## src/rtl/bp_pkg.sv

```systemverilog
// Shared branch-predictor definitions: reset counter value, statistics width
// and the saturating counter step used by every predictor variant.
package bp_pkg;

  localparam int CTR_STRONG_NT = 0;
  localparam int STAT_W        = 16;
  localparam int CTR_MAX_W     = 4;

  // One saturating step of a width-bit counter held in the low bits of ctr.
  function automatic logic [CTR_MAX_W-1:0] sat_update(
    input logic [CTR_MAX_W-1:0] ctr,
    input logic                 taken,
    input int                   width
  );
    logic [CTR_MAX_W-1:0] top;
    top = CTR_MAX_W'((1 << width) - 1);
    if (taken) return (ctr == top) ? ctr : ctr + 1'b1;
    else       return (ctr == '0) ? ctr : ctr - 1'b1;
  endfunction

endpackage

```

## src/rtl/sat_counter.sv

```systemverilog
// One W-bit saturating up/down counter; steps only when en is high.
module sat_counter
  import bp_pkg::*;
#(
  parameter int W = 2
) (
  input  logic         clk,
  input  logic         rst_n,
  input  logic         en,
  input  logic         up,
  output logic [W-1:0] ctr
);

  always_ff @(posedge clk or negedge rst_n) begin
    if (!rst_n)  ctr <= W'(CTR_STRONG_NT);
    else if (en) ctr <= W'(sat_update(CTR_MAX_W'(ctr), up, W));
  end

endmodule

```

## src/rtl/gshare_predictor.sv

```systemverilog
// Gshare branch predictor: PHT of saturating counters indexed by pc XOR ghr.
// Optional statistics outputs are enabled by GSHARE_PREDICTOR_STATS_EN.
module gshare_predictor
  import bp_pkg::*;
#(
  parameter int PC_W   = 32,
  parameter int IDX_W  = 4,
  parameter int CTR_W  = 2,
  parameter int HIST_W = 4
) (
  input  logic              clk,
  input  logic              rst_n,
  input  logic              req_valid,
  input  logic [PC_W-1:0]   req_pc,
  output logic              pred_valid,
  output logic              pred_taken,
  output logic [IDX_W-1:0]  pred_idx,
  input  logic              upd_valid,
  input  logic [IDX_W-1:0]  upd_idx,
  input  logic              upd_taken,
  output logic [HIST_W-1:0] ghr
`ifdef GSHARE_PREDICTOR_STATS_EN
  ,
  output logic [STAT_W-1:0] stat_updates,
  output logic [STAT_W-1:0] stat_mispred
`endif
);

  // Handshake: valid-only, no ready. Every cycle req_valid is high a request is
  // accepted and pred_valid pulses the next cycle; every cycle upd_valid is high
  // an update is applied. Lookups see PHT and ghr as they were before the edge.

  localparam int DEPTH = 1 << IDX_W;

  logic [CTR_W-1:0]  pht [DEPTH];
  logic [IDX_W-1:0]  idx;
  logic [HIST_W-1:0] ghr_nxt;

  assign idx = req_pc[IDX_W-1:0] ^ IDX_W'(ghr);

  for (genvar i = 0; i < DEPTH; i++) begin : g_pht
    sat_counter #(.W(CTR_W)) u_ctr (
      .clk   (clk),
      .rst_n (rst_n),
      .en    (upd_valid && (upd_idx == IDX_W'(i))),
      .up    (upd_taken),
      .ctr   (pht[i])
    );
  end

  if (HIST_W == 1) begin : g_hist1
    assign ghr_nxt = upd_taken;
  end else begin : g_histn
    assign ghr_nxt = {ghr[HIST_W-2:0], upd_taken};
  end

  always_ff @(posedge clk or negedge rst_n) begin
    if (!rst_n) begin
      ghr        <= '0;
      pred_valid <= 1'b0;
      pred_taken <= 1'b0;
      pred_idx   <= '0;
    end else begin
      pred_valid <= req_valid;
      if (req_valid) begin
        pred_idx   <= idx;
        pred_taken <= pht[idx][CTR_W-1];
      end
      if (upd_valid) ghr <= ghr_nxt;
    end
  end

`ifdef GSHARE_PREDICTOR_STATS_EN
  logic mispred;
  assign mispred = pht[upd_idx][CTR_W-1] != upd_taken;

  always_ff @(posedge clk or negedge rst_n) begin
    if (!rst_n) begin
      stat_updates <= '0;
      stat_mispred <= '0;
    end else if (upd_valid) begin
      if (stat_updates != '1)            stat_updates <= stat_updates + 1'b1;
      if (mispred && stat_mispred != '1) stat_mispred <= stat_mispred + 1'b1;
    end
  end
`endif

endmodule

```

## config.mk

```make
export PLATFORM = ihp-sg13g2
export DESIGN_NAME = gshare_predictor
export DESIGN_NICKNAME = d
export VERILOG_FILES = /design/src/rtl/bp_pkg.sv /design/src/rtl/sat_counter.sv /design/src/rtl/gshare_predictor.sv
export SDC_FILE = /design/constraint.sdc
export NUM_CORES = 1
export LEC_CHECK = 0
export ABC_AREA = 1
export BUFFER_PORTS_ARGS = -buffer_cell sg13g2_buf_2
export CELL_PAD_IN_SITES_DETAIL_PLACEMENT = 0
export CELL_PAD_IN_SITES_GLOBAL_PLACEMENT = 2
export CORE_MARGIN = 22
export CORE_UTILIZATION = 35
export CTS_CLUSTER_DIAMETER = 30
export DETAILED_ROUTE_END_ITERATION = 12
export PLACE_DENSITY = 0.88
export SLEW_MARGIN = 20
export SYNTH_ARGS = -nofsm -noshare
export SYNTH_HDL_FRONTEND = slang
export SYNTH_SLANG_ARGS = --single-unit
```

## constraint.sdc

```tcl
create_clock -name clk -period 1.1 [get_ports clk]
set_input_delay 0.11 -clock clk [delete_from_list [all_inputs] [get_ports clk]]
set_output_delay 0.11 -clock clk [all_outputs]
set_load 0.01 [all_outputs]
```

==> results of run 1 <==
[area by class of cell]
class                      count  share of cell area
clock buffer                   9              0.0279
clock inverter                 6             0.00697
inverter                      44              0.0565
multi-input combinational    197               0.383
sequential                    42               0.439
timing repair buffer          45              0.0863
[where the power goes]
| group | internal (uW) | switching, uW |
|---|---|---|
| clock network | 317 | 357 |
| logic | 326 | 452 |
| registers | 2580 | 209 |
| total | 3230 | 1020 |
[per-stage QoR]
stage | instance area, um2 | std cells | util | hold slack [ns] | setup WS, ns
2_1_floorplan | 4180 | 289 | - | 0.142 | 0.241
3_3_place_gp | 4510 | 327 | 0.391 | 0.231 | 0.113
3_5_place_dp | 4510 | 327 | 0.391 | 0.237 | 0.108
4_1_cts | 4680 | 343 | 0.406 | 0.112 | 0.0953
5_1_grt | 4690 | 343 | 0.406 | 0.112 | 0.00240
6_report | 4690 | 343 | 0.406 | 0.120 | 0.126
[cell usage after synthesis (all sizes together)]
cell and n:
o21ai 57, inv 44, nand2 43, dfrbpq 42, a21oi 35, nand3 24
nor2 16, buf 6, nor3 5, xor2 5, nand2b 4, nand3b 3
nor2b 2, xnor2 2, a21o 1
[registers in the layout (all words and copies together) (netlist names)]
name             flops
g_pht.u_ctr.ctr     32
ghr                  4
pred_idx             4
pred_taken           1
pred_valid           1
[layout by cell type (no fill, tap or decap), types with 8 or more instances in the layout]
cell type and count:
sg13g2_inv_2 8, sg13g2_buf_2 25, sg13g2_inv_1 40, sg13g2_nand2_2 9
sg13g2_dfrbpq_1 42, sg13g2_buf_4 10, sg13g2_nand3_1 24, sg13g2_a21oi_1 34
sg13g2_nor2_1 15, sg13g2_nand2_1 34, sg13g2_buf_1 17, sg13g2_o21ai_1 57
[how the worst min path moves through the flow]
stage                    from                    end  slack (ns)
global route            rst_n  g_pht[7].u_ctr.ctr[1]        0.11
detailed placement  req_valid             pred_valid        0.24
floorplan           req_valid             pred_valid        0.14
global placement    req_valid             pred_valid        0.23
CTS                 req_pc[2]            pred_idx[2]        0.11
finish                  rst_n  g_pht[7].u_ctr.ctr[1]        0.12
[what timing repair did]
| action | in CTS | in global routing |
|---|---|---|
| hold buffers | 1 | 0 |
| resized for setup | 0 | 1 |
| hold endpoints to repair | 1 | 0 |
| setup endpoints to repair | 0 | 1 |
[cell families (layout without fill, tap and decap cells)]
kind of cell    count (synthesis)  after routing
compound gates                 93             93
xor+xnor                        7              7
buf+inv                        50            104
flops                          42             42
simple gates                   97             97
[critical path: stages, from the launching register on]
cell             delay, ns
sg13g2_dfrbpq_1       0.24
sg13g2_inv_4          0.05
sg13g2_nand2_2        0.04
sg13g2_buf_1          0.16
sg13g2_nand3_1        0.10
sg13g2_nand3_1        0.06
sg13g2_nand3_1        0.10
sg13g2_nand3b_1       0.06
sg13g2_nand3_1        0.06
[metal layers]
layer	track usage	vias to the layer above	wire, um
Metal1	-	1096	-
Metal2	0.111	882	4010
Metal4	0	0	31
Metal3	0.0749	8	3390
Metal5	0	-	0
==> results by stage, run 1 <==
Outcome:
- The flow ran to the end, and the final reports show no timing, DRC or antenna violations.

Cells and area:
- The layout overhead on the synthesized area is 12.1%.
- The multi-input gate area in the final layout is 1800 um2.
- Of the cells placed in the final design, the portion with a size suffix greater than 1 is 0.175.
- Registers take 2060 um2.
- The total number of nets in the final design is 380.
- The fill cell instance count of the final layout is 742.
- The number of diodes added for antenna fixing is 0.

Logic synthesis:
- The post-synthesis net count is 330.
- Of the total synthesized cell area, the portion taken by XOR and XNOR cells is 0.0243.
- A synthesized cell averages 14.5 um2.
- Synthesis inferred 42 register bits.
- The share of synthesized area in the top cell type comes to 0.492.
- Of the synthesized area, sequential elements account for 0.492.
- The area fraction in compound gates after synthesis came to 0.204.
- Of the total synthesized cell area, the portion taken by AND, OR, NAND and NOR gates is 0.201.
- Synthesis produced 289 cells.
- The number of warnings reported in the yosys synthesis log is 1.
- The total standard cell area after synthesis is 4180 um2.
- By area the synthesized netlist is led by sg13g2_dfrbpq_1 (49%), sg13g2_o21ai_1 (12%), sg13g2_a21oi_1 (7.4%), sg13g2_nand2_1 (5.9%), sg13g2_nand3_1 (5.2%).
- By area, the combinational part of the netlist is dominated by compound AO/OA/AOI/OAI gates.
- The unique cell type count in the Yosys netlist is 23.
- Measured against the total synthesized area, the mux share comes to 0.
- Of all cell types, the one taking the most synthesized area is sg13g2_dfrbpq_1.

Timing:
- The final cycle utilization of the critical path is 0.885.
- The highest attainable clock frequency is 1.03 GHz.
- The number of hold violations in the final report is 0.
- The setup-violating endpoint count in the final report is 0.
- Measured against its own limit, the worst slew margin works out to 0.893.
- The number of max-fanout violations in the final report came to 0.
- The clock arrives with 0.00684 ns of skew.
- For the finished layout, the period the worst path requires is 0.974 ns.
- The setup TNS after final layout is 0 ns.
- The max-slew violation count came to 0.
- Setup repair after global routing left no endpoint under its margin.
- The actual transition at the worst max-transition pin is 0.267 ns.

GRT:
- The global-route wire length before repair is 11900 um.
- The overall overflow remaining after global route is 0.
- The via count of the first global-routing pass is 1977.
- The initial antenna violation count was 0.
- The total routing usage reported by global routing is 0.0454.
- The pin count of the biggest net entering global routing is 9.

Setup path:
- The endpoint of the worst register-to-register path is pred_taken.
- The endpoint of the most critical setup path is pred_taken.
- The endpoint kind of the worst setup timing path is a flip-flop.
- The critical path starts at ghr[2].
- The maximum fanout along the worst path is 8.
- By startpoint and endpoint, the worst setup path is classified as flip-flop to flip-flop.
- The worst setup path is launched from a flip-flop.
- For the worst setup path, the data required time is 1.21 ns.
- The flop-to-flop setup slack is 0.13 ns.
- Measured in cells, the most critical reg-to-reg path has a length of 8.
- Data arrives at the worst endpoint at 1.08 ns.
- The source of the worst register-to-register timing path is ghr[2].

Floorplanning:
- The die is 153 um tall.
- The floorplan row count is 28.
- The initial core utilization is 0.363.
- Pin placement for this block handled 51 I/O pins.
- The flow inserted 0 tap cells.
- The floorplan step defined a die boundary enclosing 23500 um2.
- The floorplan die width is 153 um.
- In this run the standard cell core region covers 11500 um2.

CTS:
- The clock tree synthesis step divided the H-tree into 3 levels.
- The tree built by TritonCTS fans out to 42 sinks.
- The buffer cell driving the clock tree root is sg13g2_buf_4.
- The clock slew at the register clock pins of the worst setup and hold paths is 0.04 ns.
- The TritonCTS clock tree is done.
- The clock passes through at most 2 buffers.
- TritonCTS created 9 clock buffers.
- Buffers added to address setup during post-CTS repair amount to 0.
- The clock network latency to the later pin of the worst-skew pair is 0.23 ns.

Power:
- Dividing total power by cell area gives a power density of 906 nW/um2.
- The static leakage is 0.444 uW.
- The total power draw is 4240 uW.
- The worst supply voltage drop on vdd is 15000 uV.

Drt:
- The detail-routed via count per cell is 5.79.
- For this run, the detailed router's first-pass iteration total came to 4.
- For this block, the via count after detailed routing is 1986.
- The number of design rule violations left after detail routing is 0.
- The post-detailed-routing wire length is 7430 um.
- The post-detailed-route wirelength per cell is 21.7 um.
- The initial DRC count is 96.
- The count of nets left with antenna violations once routing finished came out at 0.

Place:
- The HPWL reported at the end of detailed placement is 5820 um.
- The count of buffers from port buffering is 22.
- Routability-driven placement finished with a final weighted congestion of 0.501.

Worst hold path:
- The path category of the worst min-delay check is primary input to async pin.

Job:
- The max capacitance violation total is 0.
Power figures use the tool's default switching activity.
==> run 2, diff against run 1 <==
Settings changed: CORE_UTILIZATION 35 to 36, CTS_BUF_LIST set to sg13g2_buf_8, PLACE_DENSITY 0.88 to 0.9.
==> run 2 against run 1 <==
Compared with the run above: clock skew down 0.0050 ns; global-route usage down 0.14 points; wire length down 2.8%; die area down 2.0%; combinational power down 0.8%; sequential power about the same; final area up 0.66%; setup slack better by 0.012 ns; register-to-register slack about the same; clock power up 51%; fmax up 1.3%; critical path type unchanged.
==> results by stage, run 2 (synthesized netlist as in run 1, its figures left out) <==
Timing:
- Counting I/O delays and the setup requirement, the final critical path takes 0.961 ns.
- The number of hold violations in the final report is 0.
- The number of max-fanout violations in the final report came to 0.
- Setup total negative slack on the finished layout was measured at 0 ns.
- Of the available clock period, the critical path in the final layout requires 0.874.
- Setup repair after global routing left no endpoint under its margin.
- The max-slew violation count is 0.
- Setup violations remaining at the end of the flow were counted as 0.
- The worst pin sits at a relative slew slack of 0.903.
- On the final layout, the worst clock skew is 0.00180 ns.
- Static timing analysis puts the maximum clock frequency at 1.04 GHz.
- The actual transition at the worst max-transition pin is 0.242 ns.

Job:
- Max-cap violations in this run came to 0.

Worst hold path:
- The worst hold path depth is 2.
- The path class of the tightest hold or removal check is primary input to flip-flop.

CTS:
- Clock-pin slew was measured on the worst setup and hold paths at 0.03 ns.
- In this run the number of H-tree levels came out at 3.
- The number of buffers added by the clock tree synthesis step is 9.
- The clock passes through at most 2 buffers.
- The TritonCTS clock tree is done.
- The quantity of hold-fixing buffers added after cts is 0.
- In this run the clock root is driven by a sg13g2_buf_8.
- The later pin in the worst-skew pair is clocked with a latency of 0.18 ns.
- The sink count of the clock tree is 42.

Power:
- For this design the ratio of total power to cell area is 975 nW/um2.
- The design draws 4600 uW.
- The static leakage is 0.435 uW.
- The internal portion of the total power is 3530 uW.
- Of the total power, combinational logic draws 0.168.
- Of the total power, registers draw 0.610.
- Across the VDD grid, the largest voltage drop is 7610 uV.
- The share of power burned in the clock network is 0.222.
- The switching power total is 1070 uW.
- The switching fraction of total power is 0.232.

Setup path:
- Data arrives at the worst endpoint at 1.02 ns.
- The dominant cell type by count on the critical path is sg13g2_nand3_1.
- The start-to-end type of the worst setup path is flip-flop to flip-flop.
- For this run, the slowest stage of the critical path takes 0.22 ns.
- Measured in cells, the most critical reg-to-reg path has a length of 9.
- The endpoint required time on the critical path is 1.16 ns.
- The signal on the critical path passes through inv_4 -> nand2_2 -> nand2_2 -> buf_2 -> nand2_1 -> nand3_1 -> nand3_1 -> nand3_1 -> nand3_1.
- The worst setup path is captured at a flip-flop.
- The startpoint type of the worst setup path is a flip-flop.
- The maximum fanout along the worst path is 5.
- The slowest stage of the critical path belongs to the cell sg13g2_dfrbpq_1.

Cells and area:
- The largest registers in the layout are g_pht.u_ctr.ctr (32), ghr (4), pred_idx (4).
- The commonest non-fill, non-tap cell in the layout is sg13g2_o21ai_1.
- In the final layout, the share of cells above drive strength 1 is 0.178.
- The total number of nets in the final design is 375.
- The register with the most flip-flops is g_pht.u_ctr.ctr.
- Counting the fill cells in the layout gives 731.
- The top cell types in the final layout, fill and taps aside, are sg13g2_o21ai_1 (57), sg13g2_dfrbpq_1 (42), sg13g2_inv_1 (40), sg13g2_nand2_1 (34), sg13g2_a21oi_1 (34).
- The flip-flop count of the largest register after layout is 32.
- The cell area after layout is 4720 um2.
- The layout overhead on the synthesized area is 12.8%.
- 0 antenna diodes ended up in the layout.

GRT:
- The overall overflow remaining after global route is 0.
- Entering global routing, the biggest net connects 9 pins.
- The total routing usage reported by global routing is 0.0440.
- The first global-routing pass estimated 11400 um of wire.
- The via count of the first global-routing pass came to 2004.
- The initial antenna violation count is 0.

Outcome:
- The flow ran to the end, and the final reports show no timing, DRC or antenna violations.

Floorplanning:
- The area of the core is 11400 um2.
- The floorplan die width is 152 um.
- The floorplan row count is 28.
- Pin placement for this block handled 51 I/O pins.
- The tap cell count is 0.
- The floorplan step defined a die boundary enclosing 23000 um2.
- The floorplan step set the die height to 152 um.
- The initial core utilization is 0.368.

Drt:
- The first detailed-routing pass ran for 5 iterations.
- The post-detailed-route wirelength per cell is 21.4 um.
- In the routed layout, each cell is associated on average with a via count of 5.86.
- After detailed routing, the number of remaining DRC violations is 0.
- The post-detailed-routing wire length is 7220 um.
- The post-route antenna net violation count is 0.
- Across all layers, the routed design uses 1981 vias.
- The first routing iteration left 74 violations.

Place:
- The final estimated routing congestion in global placement is 0.500.
- Detailed placement finished with a half-perimeter wire length of 5630 um.
- The count of buffers from port buffering is 22.
- The post-place instance area is 4470 um2.
run 2: per-stage QoR:
| step | hold WS [ns] | utilization | setup slack (ns) | cells |
|---|---|---|---|---|
| after CTS | 0.0913 | 0.414 | 0.103 | 338 |
| final | 0.0965 | 0.415 | 0.139 | 338 |
| after global placement | 0.281 | 0.393 | 0.119 | 323 |
| after floorplan | 0.142 | - | 0.241 | 289 |
| after global routing | 0.0918 | 0.415 | 0.0247 | 338 |
| after detailed placement | 0.281 | 0.393 | 0.113 | 323 |
run 2: final timing paths:
| check | start | to | slack, ns |
|---|---|---|---|
| max | ghr[2] | pred_taken | 0.14 |
| min | req_valid | pred_idx[3] | 0.1 |
| max reg2reg | ghr[2] | pred_taken | 0.14 |
| min reg2reg | pred_idx[3] | pred_idx[3] | 0.29 |
| max in group asynchronous | rst_n | g_pht[2].u_ctr.ctr[1] | 0.59 |
| min in group asynchronous | rst_n | ghr[1] | 0.19 |
run 2: timing repair:
action | 4_1_cts | 5_1_grt
setup endpoints to repair | 0 | 1
setup buffers | 0 | 0
resized for setup | 0 | 1
run 2: critical path, delay by kind of cell (launching register included):
family        cells  cell delay [ns]
simple gates      7             0.45
flops             1             0.22
buf+inv           2             0.16
run 2: final cells by class:
class                   count  area [um2]  share of cell area
inverters                  44         265              0.0562
repair buffers             40         354              0.0750
clock inverters             6        32.7             0.00692
flip-flops and latches     42        2060               0.436
multi-input cells         197        1800               0.381
clock buffers               9         212              0.0450
run 2: routing by layer:
metal	part of all wire	vias up	GRT usage	wire length, um
Metal3	0.47	25	0.0763	3400
Metal1	-	1091	-	-
Metal5	0.00028	-	0	2
Metal2	0.52	863	0.103	3720
Metal4	0.013	2	0	94
run 2: power by group through the flow:
stage	logic (uW)	registers, uW	clock network (uW)
final	772	2810	1020
after detailed placement	777	2820	0
after global placement	760	2810	0
after CTS	782	2810	1050
after floorplan	548	2780	0
after global routing	894	2840	1110
==> run 3, diff against run 2 <==
Settings changed: REMOVE_ABC_BUFFERS set to 1.
==> run 3 against run 2 <==
Compared with the run above: clock power barely moved; sequential share of layout area fell by 0.45 points; critical path depth fell by 1; hold slack improved by 0.0078 ns; total power rose by 0.41%; combinational power rose by 1%; largest cell class unchanged; highest routed layer is now Metal4.
==> results by stage, run 3 (synthesized netlist as in run 1, its figures left out) <==
Drt:
- The post-detailed-routing wire length is 7470 um.
- The routed via count is 2033.
- The initial DRC count is 61.
- The detail-routed via count per cell is 5.93.
- The post-route antenna net violation count is 0.
- The number of design rule violations left after detail routing is 0.
- The post-detailed-route wirelength per cell is 21.8 um.
- The pre-antenna-repair detailed-routing pass consisted of 4 iterations.

Power:
- The sequential power share is 0.609.
- The design internal power is 3530 uW.
- The share of total power dissipated in combinational logic is 0.169.
- The total power density per cell area is 969 nW/um2.
- The switching power total is 1080 uW.
- The worst supply voltage drop on vdd is 6430 uV.
- Of the total power, the share spent switching nets is 0.234.
- The analysis attributes to cell leakage a power of 0.434 uW.
- The share of power burned in the clock network is 0.222.

CTS:
- The TritonCTS clock tree is done.
- The sink count of the clock tree is 42.
- Clock-pin slew was measured on the worst setup and hold paths at 0.03 ns.
- The clock network latency to the later pin of the worst-skew pair is 0.17 ns.
- The quantity of hold-fixing buffers added after cts is 0.
- TritonCTS created 9 clock buffers.
- The quantity of gates resized following cts is 0.
- The level count of the clock H-tree is 3.
- The maximum number of buffers from clock root to sink is 2.
- The tree is rooted in a sg13g2_buf_8.
- The post-CTS repair timing setup buffer count is 0.

Timing:
- The tightest hold path in the finished design has a slack of 0.104 ns.
- The final cycle utilization of the critical path is 0.885.
- The highest attainable clock frequency is 1.03 GHz.
- The setup clock skew after layout is 0.00337 ns.
- Setup repair after global routing left no endpoint under its margin.
- In this run the tightest slew margin relative to its limit is 0.899.
- The max-slew violation count came to 0.
- The worst path in the final design needs a cycle of 0.974 ns, including I/O delays and setup.
- Adding up every negative setup slack in the final design gives 0 ns.
- The number of hold violations in the final report is 0.
- The number of max-fanout violations in the final report is 0.
- For the pin with the worst max-slew slack, the measured transition is 0.253 ns.
- The setup-violating endpoint count in the final report is 0.

Setup path:
- Along the worst path, the maximum fanout reaches 8.
- STA classifies the critical path endpoint as a flip-flop.
- The signal on the critical path passes through inv_4 -> nand2_2 -> buf_1 -> nand3_1 -> nand3_1 -> nand3_1 -> nand3_1 -> nand3_1.
- The endpoint of the worst register-to-register path is pred_taken.
- The number of cells on the worst reg-to-reg path is 8.
- The startpoint identified for the worst register-to-register timing path is ghr[2].
- The startpoint type of the worst setup path is a flip-flop.
- The family with the most delay on the worst path is simple AND/OR/NAND/NOR gates.
- The critical path runs through a total of 8 cells.
- Data on the critical path is required at its endpoint by 1.15 ns.
- In this design, the stage delay of the slowest critical-path cell is 0.23 ns.
- The endpoint of the most critical setup path is pred_taken.
- The start-to-end type of the worst setup path is flip-flop to flip-flop.
- The first element of the critical path is ghr[2].
- The critical path contains buffers and inverters numbering 2 combined.
- The dominant cell type by count on the critical path is sg13g2_nand3_1.
- The flop-to-flop setup slack is 0.13 ns.
- For this design, the slowest cell found on the critical path is sg13g2_dfrbpq_1.
- At the worst endpoint, the arrival time is 1.02 ns.

Floorplanning:
- The floorplan die width is 152 um.
- The tap cell count is 0.
- The number of ports placed on the die boundary is 51.
- The total area inside the core boundary comes to 11400 um2.
- The floorplan row count is 28.
- For this configuration, the core starts out at a cell density of 0.368.
- The full die area is 23000 um2.
- The vertical die dimension is 152 um.

GRT:
- The initial antenna violation count came to 0.
- The first global-routing pass estimated 11900 um of wire.
- The total routing usage reported by global routing is 0.0452.
- Summed over all layers, the global routing overflow is 0.
- Entering global routing, the biggest net connects 9 pins.
- The via count of the first global-routing pass is 1998.

Worst hold path:
- The path category of the worst min-delay check is primary input to flip-flop.
- Counting instances, the worst hold path has a depth of 2.

Cells and area:
- The register with the most flip-flops is g_pht.u_ctr.ctr.
- The fraction of final layout cells with drive strength greater than 1 is 0.172.
- The largest registers in the layout are g_pht.u_ctr.ctr (32), ghr (4), pred_idx (4).
- The library cell used most frequently in the layout, excluding fill and tap cells, is sg13g2_o21ai_1.
- In the layout the commonest cells are sg13g2_o21ai_1 (57), sg13g2_dfrbpq_1 (42), sg13g2_inv_1 (40), sg13g2_nand2_1 (34), sg13g2_a21oi_1 (34).
- The fill cell instance count of the final layout is 719.
- The total number of nets in the final design is 380.
- The repair_antennas step left the layout with diodes totalling 0.
- The flip-flop count of the largest register after layout is 32.
- From synthesis to final layout, the design area changed by 14.0%.

Place:
- Buffers placed on the I/O ports in this run total 22.
- The final estimated routing congestion in global placement is 0.481.
- The wire-length estimate of the detail-placed layout is 5930 um.

Job:
- The max capacitance violation total is 0.

Outcome:
- The run finished with clean final reports.
-- run 3: cell types whose count changed in the layout (fill, tap and decap cells not counted), sizes merged --
| cell | delta |
|---|---|
| buf | +5 |
-- run 3: worst reg2reg max path, stage by stage, from the launching register on --
cell and delay, ns:
sg13g2_dfrbpq_1 0.23, sg13g2_inv_4 0.05, sg13g2_nand2_2 0.04, sg13g2_buf_1 0.15
sg13g2_nand3_1 0.10, sg13g2_nand3_1 0.07, sg13g2_nand3_1 0.09, sg13g2_nand3_1 0.05
sg13g2_nand3_1 0.07
-- run 3: layout make-up --
cell class | count | area (um2) | share of cell area
inverter | 44 | 265 | 0.0556
timing repair buffer | 45 | 403 | 0.0845
clock inverter | 6 | 32.7 | 0.00685
clock buffer | 9 | 212 | 0.0445
sequential | 42 | 2060 | 0.432
multi-input combinational | 197 | 1800 | 0.377
-- run 3: worst min-delay path by stage --
stage | from | to | slack [ns]
2_1_floorplan | req_valid | pred_valid | 0.14
5_1_grt | req_valid | pred_idx[3] | 0.11
3_5_place_dp | req_valid | pred_idx[3] | 0.28
6_report | req_valid | pred_idx[3] | 0.10
3_3_place_gp | req_valid | pred_idx[3] | 0.28
4_1_cts | req_valid | pred_idx[3] | 0.09
-- run 3: per-stage QoR --
stage | power [uW] | instance area (um2) | std cells | setup WS, ns | util
after floorplan | 3310 | 4120 | 283 | 0.241 | -
after global placement | 3570 | 4520 | 328 | 0.138 | 0.397
after detailed placement | 3610 | 4520 | 328 | 0.136 | 0.397
after CTS | 4640 | 4770 | 343 | 0.127 | 0.419
after global routing | 4840 | 4770 | 343 | 0.0461 | 0.419
final | 4620 | 4770 | 343 | 0.126 | 0.419
-- run 3: power by group through the flow --
stage	clock (uW)	combinational, uW	sequential [uW]
finish	1020	780	2810
global route	1110	881	2850
global placement	0	760	2810
detailed placement	0	781	2830
floorplan	0	531	2780
CTS	1040	784	2810
-- run 3: layer usage --
layer / up-vias / part of all wire / wire, um / global-route usage
Metal1: 1105 / - / - / -
Metal2: 904 / 0.55 / 4080 / 0.110
Metal3: 24 / 0.44 / 3310 / 0.0748
Metal4: 0 / 0.011 / 81 / 0
Metal5: - / 0 / 0 / 0
